**config.mk**
```make
export PLATFORM = asap7
export DESIGN_NAME = id_ex_hazard_stage
export DESIGN_NICKNAME = d
export VERILOG_FILES = /design/src/rtl/id_ex_hazard_stage.sv
export SDC_FILE = /design/constraint.sdc
export NUM_CORES = 1
export LEC_CHECK = 0
export BUFFER_PORTS_ARGS = -buffer_cell BUFx2_ASAP7_75t_R
export CAP_MARGIN = 25
export CORE_MARGIN = 2
export CORE_UTILIZATION = 47
export CORNER = BC
export CTS_BUF_LIST = BUFx2_ASAP7_75t_R BUFx4_ASAP7_75t_R BUFx8_ASAP7_75t_R
export DETAILED_ROUTE_END_ITERATION = 7
export PLACE_DENSITY = 0.79
export SLEW_MARGIN = 20
export SYNTH_ARGS = -nofsm -noshare
export SYNTH_HDL_FRONTEND = slang
export SYNTH_SLANG_ARGS = --single-unit
```
**constraint.sdc**
```tcl
# times in ps, capacitances in fF
create_clock -name clk -period 285 [get_ports clk]
set_clock_uncertainty 15 [all_clocks]
set_input_delay 42.75 -clock clk [delete_from_list [all_inputs] [get_ports clk]]
set_output_delay 42.75 -clock clk [all_outputs]
set_load 1 [all_outputs]
```
**src/rtl/id_ex_hazard_stage.sv**
```systemverilog
// ID/EX pipeline register with load-use hazard detection, flush squashing
// and a saturating count of inserted bubble cycles.
module id_ex_hazard_stage #(
  parameter int DATA_W = 32,
  parameter int CNT_W  = 16
) (
  input  logic              clk,
  input  logic              rst_n,
  input  logic              Flush,
  input  logic [4:0]        IF_ID_RegisterRs,
  input  logic [4:0]        IF_ID_RegisterRt,
  input  logic [4:0]        IF_ID_RegisterRd,
  input  logic [8:0]        ID_Ctrl,
  input  logic [DATA_W-1:0] ID_ReadData1,
  input  logic [DATA_W-1:0] ID_ReadData2,
  input  logic [DATA_W-1:0] ID_SignExtImm,
  output logic              PCWrite,
  output logic              IF_ID_Write,
  output logic [8:0]        ID_EX_Ctrl,
  output logic              ID_EX_RegWrite,
  output logic              ID_EX_MemRead,
  output logic [DATA_W-1:0] ID_EX_ReadData1,
  output logic [DATA_W-1:0] ID_EX_ReadData2,
  output logic [DATA_W-1:0] ID_EX_SignExtImm,
  output logic [4:0]        ID_EX_RegisterRs,
  output logic [4:0]        ID_EX_RegisterRt,
  output logic [4:0]        ID_EX_RegisterRd,
  output logic [CNT_W-1:0]  StallCount
);

  logic stall;
  logic bubble;
  logic countEn;

  // A load in EX whose destination is a source of the ID instruction cannot
  // be forwarded in time; $0 is never a real dependency.
  assign stall = ID_EX_MemRead && (ID_EX_RegisterRt != 5'd0) &&
                 ((ID_EX_RegisterRt == IF_ID_RegisterRs) ||
                  (ID_EX_RegisterRt == IF_ID_RegisterRt));

  assign bubble      = Flush || stall;
  assign PCWrite     = !stall || Flush;
  assign IF_ID_Write = !stall || Flush;
  assign countEn     = stall && !Flush && (StallCount != {CNT_W{1'b1}});

  assign ID_EX_RegWrite = ID_EX_Ctrl[8];
  assign ID_EX_MemRead  = ID_EX_Ctrl[6];

  // NOTE: state registers use non-blocking assignments so every flop samples
  // the pre-edge values, independent of the order of statements.
  always_ff @(posedge clk or negedge rst_n) begin
    if (!rst_n) begin
      ID_EX_Ctrl       <= '0;
      ID_EX_ReadData1  <= '0;
      ID_EX_ReadData2  <= '0;
      ID_EX_SignExtImm <= '0;
      ID_EX_RegisterRs <= '0;
      ID_EX_RegisterRt <= '0;
      ID_EX_RegisterRd <= '0;
    end else if (bubble) begin
      // Zeroed specifiers keep the forwarding unit from matching on a bubble.
      ID_EX_Ctrl       <= '0;
      ID_EX_ReadData1  <= '0;
      ID_EX_ReadData2  <= '0;
      ID_EX_SignExtImm <= '0;
      ID_EX_RegisterRs <= '0;
      ID_EX_RegisterRt <= '0;
      ID_EX_RegisterRd <= '0;
    end else begin
      ID_EX_Ctrl       <= ID_Ctrl;
      ID_EX_ReadData1  <= ID_ReadData1;
      ID_EX_ReadData2  <= ID_ReadData2;
      ID_EX_SignExtImm <= ID_SignExtImm;
      ID_EX_RegisterRs <= IF_ID_RegisterRs;
      ID_EX_RegisterRt <= IF_ID_RegisterRt;
      ID_EX_RegisterRd <= IF_ID_RegisterRd;
    end
  end

  always_ff @(posedge clk or negedge rst_n) begin
    if (!rst_n) begin
      StallCount <= '0;
    end else if (countEn) begin
      StallCount <= StallCount + 1'b1;
    end
  end

endmodule

```
==> results of run 1 <==
-- flip-flops by register name, summed over array words and instances (netlist names) --
register / cells
ID_EX_SignExtImm: 32
StallCount: 16
ID_EX_RegisterRs: 5
ID_EX_RegisterRd: 5
ID_EX_ReadData1: 32
ID_EX_ReadData2: 32
ID_EX_RegisterRt: 5
ID_EX_Ctrl: 9
-- cells by family (layout without fill, tap and decap cells) --
family                 Yosys count  count (layout)  share of synthesized area
AO/OA/AOI/OAI                    6               6                    0.00907
XOR/XNOR                        22              22                     0.0470
buffers and inverters          154             677                     0.0946
flip-flops                     136             136                      0.668
other                            1             136                   0.000567
AND/OR/NAND/NOR                154             154                      0.181
-- Yosys cell counts --
cell         instances  area share
INVx1              137       0.078
DFFASRHQNx1        136        0.67
AND2x2             123        0.14
BUFx2               16       0.015
XNOR2x2             15       0.031
XNOR2x1              7       0.016
OR4x1                6      0.0079
OR5x1                6      0.0091
NOR2x1               5      0.0057
OR3x2                3      0.0040
AND4x1               2      0.0026
NAND2x1              2      0.0023
OAI21x1              2      0.0030
OR3x1                2      0.0023
OR3x4                2      0.0034
AND5x1               1      0.0015
AO21x1               1      0.0011
AO221x2              1      0.0021
AOI21x1              1      0.0015
BUFx6f               1      0.0019
OA21x2               1      0.0013
OR2x2                1      0.0011
OR4x2                1      0.0015
TIEHIx1              1     0.00057
-- area by class of cell --
type / instances / area, um^2 / area share
clock buffer: 19 / 3.25 / 0.0258
clock inverter: 12 / 0.933 / 0.00741
inverter: 137 / 5.99 / 0.0476
multi-input combinational: 182 / 18.3 / 0.145
sequential: 136 / 51.6 / 0.409
tap: 92 / 2.68 / 0.0213
tie: 136 / 5.95 / 0.0472
timing repair buffer: 509 / 37.4 / 0.296
-- final timing paths --
check	start	endpoint	cells past startpoint
max in group asynchronous	rst_n	ID_EX_ReadData2[0]	4
worst max register to register	ID_EX_RegisterRt[1]	ID_EX_RegisterRs[0]	6
worst min-delay path	ID_ReadData2[17]	ID_EX_ReadData2[17]	4
worst max-delay path	ID_EX_RegisterRt[1]	ID_EX_RegisterRs[0]	6
worst min register to register	StallCount[15]	StallCount[15]	1
min in group asynchronous	rst_n	StallCount[2]	4
-- critical path, delay by kind of cell (launching register included) --
kind	cells	cell delay, ps
XOR/XNOR	1	28
buffers and inverters	1	20
AND/OR/NAND/NOR	3	96
flip-flops	1	52
AO/OA/AOI/OAI	1	12
-- routing by layer --
layer,track usage,wire length [um],vias up
M4,0.0762,429,151
M3,0.198,1170,625
M7,0,0,-
M2,0.178,687,3439
M6,0,0,0
M5,0.0421,169,2
M1,-,-,2473
-- metrics by stage --
| stage | util | cell area (um^2) |
|---|---|---|
| 2_1_floorplan | - | 83.1 |
| 3_3_place_gp | 0.658 | 104 |
| 3_5_place_dp | 0.658 | 104 |
| 4_1_cts | 0.775 | 123 |
| 5_1_grt | 0.796 | 126 |
| 6_report | 0.796 | 126 |
-- what timing repair did --
action                    in CTS  in global routing
gates resized for setup        0                  0
hold buffers                 198                 45
hold endpoints to repair     155                 38
-- where the power goes --
group          leakage [nW]  internal, mW  switching (mW)  total [mW]
logic                  42.7         0.174           0.129       0.302
clock network          3.47         0.316           0.289       0.605
registers              15.0         0.545          0.0202       0.565
==> flow_metrics.tcl, run 1 <==
set metrics [dict create \
    status "completed" \
    drtIter0Drc 135 \
    setup_ws_ps 4.24 \
    fp.dieH_um 16.8 \
    slew_violations 0 \
    crit_slowest_cell "DFFASRHQNx1" \
    start_kind "register" \
    avgViaCountPerCell 5.47 \
    hold_violations 0 \
    ant_nets 0 \
    cap_violations 0 \
    holdWs_ps 4.47 \
    worst_slew_pin_slew_ps 163 \
    dr.pass1.iters 4 \
    synth_area_um2 77.2 \
    placedCellCount 949 \
    clk_pin_slew_ps 14 \
    p_per_area_nw_per_um2 11700 \
    final_nets 1242 \
    dp_slack_ps 32.7 \
    grt_pass1_vias 6374 \
    clockBufferDepth 2 \
    synth_cells 473 \
    reg2reg_slack_ps 4 \
    path_cells "XNOR2x2, OR5x1, NAND2x1, AOI21x1, BUFx6f, AND2x2" \
    grt_max_degree 84 \
    power.leakage_nw 61.1 \
    fp.coreArea_um2 158 \
    worst-setup-path-type "register to register" \
    drt-total-wl_um 2460 \
    setup_tns_ps 0 \
    die_x_um 16.8 \
    syn_area_per_cell_um2 0.163 \
    synth.yosys.seq_area_share 0.668 \
    fillers 623 \
    drc_errors 0 \
    clock_latency_ps 59 \
    ys_types 24 \
    area_growth_pct 63.2 \
    fin_crit_ps 281 \
    fmax_mhz 3560 \
    worstPathArrival_ps 317 \
    final_common_cell "BUFx2" \
    h-tree-depth 4 \
    place_congestion 0.593 \
    overflow 0 \
    max_slew_margin 0.490 \
    clock-sinks 136 \
    critPathCaptureType "register" \
    initial_core_util 0.488 \
    diodes 0 \
    num_vias 6690 \
    wire_per_inst_um 2.01 \
    ys_ff_latch 136 \
    die-area_um2 283 \
    cts_setup_buffers 0 \
    layout_common_cells "BUFx2, INVx1, DFFASRHQNx1, TIEHIx1, AND2x2" \
    ir_drop_uv 4470 \
    grt_util_all_layers 0.100 \
    max_stage_delay_ps 52 \
    period_share 0.985 \
    yosys_warnings 1 \
    drive_above_1_share 0.607 \
    io_buffer_count 262 \
    final_cells 1223 \
    ios 263 \
    dp_hpwl_um 1570 \
    report.power.total_mw 1.47 \
    grt_pass1_wl_um 3480 \
    rows 46 \
    cts-root-buf "BUFx4" \
    required_ps 321 \
    setup_violations 0 \
    min_path_type "input port to register" \
    worst-path-max-fanout 83 \
    numCtsBuffers 17 \
    rsz0062_at_grt "false" \
    cts_tree "done" \
]
(Power assumes the default switching activity.)
==> run 2: changes to the inputs <==
Settings changed: CTS_BUF_LIST BUFx2_ASAP7_75t_R BUFx4_ASAP7_75t_R BUFx8_ASAP7_75t_R to not set, CTS_CLUSTER_DIAMETER set to 15.
Clock period 285 ps to 280 ps, I/O delays scaled along.
==> flow_metrics.tcl, run 2 (same netlist as run 1, synthesis figures left out) <==
set metrics [dict create \
    cap_violations 0 \
    grt_pass1_vias 6290 \
    h-tree-depth 4 \
    setup_tns_ps 0 \
    overflow 0 \
    numCtsBuffers 17 \
    ios 263 \
    pwr-share-seq 0.344 \
    fmax_mhz 3580 \
    wl_m4_um 530 \
    worstSetupStartpoint "ID_EX_RegisterRt[0]" \
    drtIter0Drc 203 \
    drt-total-wl_um 2970 \
    p_per_area_nw_per_um2 12500 \
    num_vias 7539 \
    worstPathArrival_ps 222 \
    die-area_um2 283 \
    grt_util_all_layers 0.103 \
    rsz0062_at_grt "true" \
    dr_wl_m3_um 1450 \
    holdCritStartpoint "IF_ID_RegisterRd[1]" \
    worst-path-max-fanout 4 \
    pwr-share-clk 0.449 \
    final_util 0.849 \
    drc_errors 0 \
    ant_nets 0 \
    wl_m2_um 804 \
    place_congestion 0.590 \
    avgViaCountPerCell 5.69 \
    io_buffer_count 262 \
    layout_common_cells "BUFx2, INVx1, DFFASRHQNx1, TIEHIx1, AND2x2" \
    grt_pass1_wl_um 3560 \
    p_comb_frac 0.207 \
    holdWs_ps 2.50 \
    setup_violations 0 \
    power.leakage_nw 67.2 \
    cts_tree "done" \
    rows 46 \
    max_stage_delay_ps 53 \
    clock-sinks 136 \
    wire_per_inst_um 2.24 \
    drive_above_1_share 0.640 \
    r2r-start "ID_EX_RegisterRt[0]" \
    status "completed" \
    hold_violations 0 \
    start_kind "register" \
    dp_hpwl_um 1560 \
    largestRegisters "ID_EX_ReadData1 x32, ID_EX_ReadData2 x32, ID_EX_SignExtImm x32" \
    diodes 0 \
    grt_max_degree 48 \
    slew_violations 0 \
    fp.coreArea_um2 158 \
    min_path_type "input port to register" \
    critPathCaptureType "output pin" \
    required_ps 223 \
    worst_slew_pin_slew_ps 82.8 \
    clock_latency_ps 62 \
    final_common_cell "BUFx2" \
    initial_core_util 0.488 \
    final_cells 1324 \
    dr.pass1.iters 4 \
    max_slew_margin 0.741 \
    cts-root-buf "BUFx4" \
    placedCellCount 950 \
    area_growth_pct 74.0 \
    p_sw_mw 0.497 \
    fp.dieH_um 16.8 \
    final_nets 1342 \
    switching_share 0.296 \
    crit_slowest_cell "DFFASRHQNx1" \
    worst-setup-path-type "register to output pin" \
    period_share 0.998 \
    path_cells "XNOR2x2, OR5x1, AO21x2, BUFx3" \
    hold-path-cell-count 4 \
    ir_drop_uv 5190 \
    p_int_mw 1.18 \
    die_x_um 16.8 \
    worstRegToRegCells 7 \
    clockBufferDepth 2 \
    clk_pin_slew_ps 14 \
    fin_crit_ps 279 \
]
run 2: changes by cell type in the layout (fill, tap and decap cells not counted), moves of 2 or more:
| cell | change |
|---|---|
| BUFx10 | +16 |
| BUFx12 | +2 |
| BUFx2 | +94 |
| BUFx3 | +5 |
| BUFx8 | -17 |
| INVx2 | -3 |
| INVx5 | +3 |
run 2: critical path: cells and delay by family, from the launching register on:
family	cells	cell delay [ps]
AND/OR/NAND/NOR	1	39
XOR/XNOR	1	29
buffers and inverters	1	14
AO/OA/AOI/OAI	1	23
flip-flops	1	53
run 2: layout make-up:
class / instances / area [um^2]
clock buffers: 20 / 4.01
fillers: 548 / 24.0
clock inverters: 12 / 1.05
flip-flops and latches: 136 / 51.6
tie cells: 136 / 5.95
well taps: 92 / 2.68
inverters: 137 / 5.99
repair buffers: 609 / 44.8
multi-input cells: 182 / 18.3
run 2: repair_timing:
action,4_1_cts,5_1_grt
resized for setup,1,2
endpoints found under the hold margin,165,102
hold buffers,198,141
setup endpoints to repair,1,4
pin swaps,0,1
setup buffers,0,3
run 2: metrics by stage:
| step | area (um^2) | power, mW | setup slack (ps) |
|---|---|---|---|
| floorplan | 83.1 | 0.696 | 50.7 |
| global placement | 104 | 0.807 | 29.8 |
| detailed placement | 104 | 0.810 | 28.6 |
| CTS | 124 | 1.61 | 1.80 |
| global route | 134 | 1.72 | -6.90 |
| finish | 134 | 1.68 | 0.511 |
run 2: worst paths after layout:
check                                        to  slack (ps)
setup reg to reg             ID_EX_ReadData2[0]          12
hold / removal              ID_EX_RegisterRd[1]           3
setup / recovery                        PCWrite         0.5
hold reg to reg                  StallCount[15]          26
max in group asynchronous  ID_EX_SignExtImm[25]         179
min in group asynchronous   ID_EX_ReadData2[31]           5
run 2: power groups by stage:
stage	Sequential, mW	Combinational, mW	Clock [mW]
final	0.577	0.348	0.754
after global routing	0.578	0.361	0.782
after CTS	0.575	0.285	0.747
after detailed placement	0.586	0.224	0
after global placement	0.585	0.222	0
after floorplan	0.583	0.113	0
run 2: routing by layer:
metal	part of all wire	vias to the layer above	GRT usage
M7	0	-	0
M6	0	0	0
M5	0.064	0	0.0504
M4	0.18	179	0.0703
M3	0.49	841	0.195
M2	0.27	3844	0.193
M1	-	2675	-
==> run 3: changes to the inputs <==
==> constraint.sdc (replaced) <==
# times in ps, capacitances in fF
create_clock -name clk -period 280 [get_ports clk]
set_clock_uncertainty 15 [all_clocks]
set_input_delay 56 -clock clk [delete_from_list [all_inputs] [get_ports clk]]
set_output_delay 56 -clock clk [all_outputs]
set_load 1 [all_outputs]
==> flow_metrics.tcl, run 3 (same netlist as run 1, synthesis figures left out) <==
set metrics [dict create \
    r2r-start "ID_EX_RegisterRt[0]" \
    min_path_type "input port to async pin" \
    max_slew_margin 0.623 \
    violations "negative hold slack, negative setup slack" \
    ir_drop_uv 5100 \
    dp_hpwl_um 1570 \
    largestRegisters "ID_EX_ReadData1 x32, ID_EX_ReadData2 x32, ID_EX_SignExtImm x32" \
    dp_slack_ps 14.4 \
    drc_errors 0 \
    fin_crit_ps 287 \
    worst-setup-path-type "register to output pin" \
    die_x_um 16.8 \
    clockBufferDepth 2 \
    dr_wl_m3_um 1010 \
    worstPathArrival_ps 216 \
    final_util 0.754 \
    rsz0062_at_grt "true" \
    wl_m4_um 364 \
    final_common_cell "BUFx2" \
    worst_slew_pin_slew_ps 121 \
    slew_violations 0 \
    numCtsBuffers 17 \
    r2r_end "StallCount[2]" \
    period_share 1.02 \
    setup_ws_ps -6.55 \
    fp.dieH_um 16.8 \
    grt_pass1_vias 5980 \
    setup_tns_ps -12.8 \
    num_vias 5988 \
    fmax_mhz 3490 \
    drive_above_1_share 0.566 \
    worstSetupStartpoint "ID_EX_RegisterRt[0]" \
    cts_tree "done" \
    critPathCaptureType "output pin" \
    place_congestion 0.585 \
    wire_per_inst_um 1.97 \
    drt-total-wl_um 2190 \
    status "finished, violations left" \
    ios 263 \
    wl_m2_um 647 \
    clock_latency_ps 60 \
    rows 46 \
    drtIter0Drc 132 \
    diodes 0 \
    overflow 0 \
    required_ps 209 \
    endpoint "PCWrite" \
    dr.pass1.iters 4 \
    reg2reg_slack_ps 2 \
    avgViaCountPerCell 5.38 \
    fp.coreArea_um2 158 \
    grt_max_degree 48 \
    worst-path-max-fanout 4 \
    crit_slowest_cell "DFFASRHQNx1" \
    clock-sinks 136 \
    cap_violations 0 \
    die-area_um2 283 \
    grt_pass1_wl_um 3270 \
    power.leakage_nw 58.4 \
    holdWs_ps -1.55 \
    h-tree-depth 4 \
    area_growth_pct 54.6 \
    start_kind "register" \
    path_cells "XNOR2x2, OR5x1, AO21x2, BUFx2" \
    layout_common_cells "BUFx2, INVx1, DFFASRHQNx1, TIEHIx1, AND2x2" \
    report.power.total_mw 1.64 \
    max_stage_delay_ps 53 \
    p_per_area_nw_per_um2 13800 \
    cts-root-buf "BUFx4" \
    hold_violations 1 \
    initial_core_util 0.488 \
    ant_nets 0 \
    clk_pin_slew_ps 11 \
    setup_violations 2 \
    io_buffer_count 262 \
    worstRegToRegCells 7 \
    grt_util_all_layers 0.0932 \
    final_nets 1131 \
]
==> run 3: cell types whose count changed in the layout (fill, tap and decap cells not counted), sizes merged <==
cell / before / now
BUF: 629 / 422
INV: 149 / 144
==> run 3: how the worst min path moves through the flow <==
stage,startpoint,end,slack [ps],depth (start not counted)
2_1_floorplan,StallCount[15],StallCount[15],23,1
3_5_place_dp,StallCount[15],StallCount[15],26,1
6_report,rst_n,StallCount[9],-2,2
4_1_cts,ID_ReadData2[5],ID_EX_ReadData2[5],1,3
3_3_place_gp,StallCount[15],StallCount[15],25,1
5_1_grt,ID_ReadData1[28],ID_EX_ReadData1[28],0.008,3
==> run 3: stage by stage <==
| stage | instances | area (um^2) |
|---|---|---|
| after floorplan | 608 | 83.1 |
| after global placement | 952 | 104 |
| after detailed placement | 952 | 104 |
| after CTS | 1107 | 119 |
| after global routing | 1112 | 119 |
| final | 1112 | 119 |
==> run 3: final cells by class <==
class | instances | area, um^2
sequential | 136 | 51.6
timing repair buffer | 398 | 29.4
multi-input combinational | 182 | 18.3
inverter | 137 | 5.99
fill | 668 | 39.0
tie | 136 | 5.95
clock buffer | 24 | 4.83
tap | 92 | 2.68
clock inverter | 7 | 0.627
==> run 3: repair_timing <==
item	CTS	global route
gates resized for setup	1	0
setup buffers	3	1
hold buffers	121	4
endpoints found under the setup margin	2	2
pin swaps	3	3
hold endpoints to repair	160	4
==> run 3: worst max-delay path: cells and delay by family (launching register included) <==
kind	cells	cell delay, ps
buffers and inverters	1	15
DFF	1	53
xor gates and xnor gates	1	28
and+or+nand+nor	1	36
AOI/OAI and AO/OA	1	22
==> run 3: report_power, final <==
part | total, mW | leakage [nW] | internal (mW) | switching [mW]
sequential | 0.576 | 15.0 | 0.555 | 0.0203
clock | 0.798 | 5.05 | 0.495 | 0.303
combinational | 0.269 | 38.4 | 0.150 | 0.119
==> run 3: metal layers <==
metal	part of all wire	vias to the layer above	GRT usage
M3	0.46	523	0.182
M7	0	-	0
M1	-	2251	-
M4	0.17	153	0.0687
M2	0.30	3059	0.167
M6	0	0	0
M5	0.078	2	0.0433
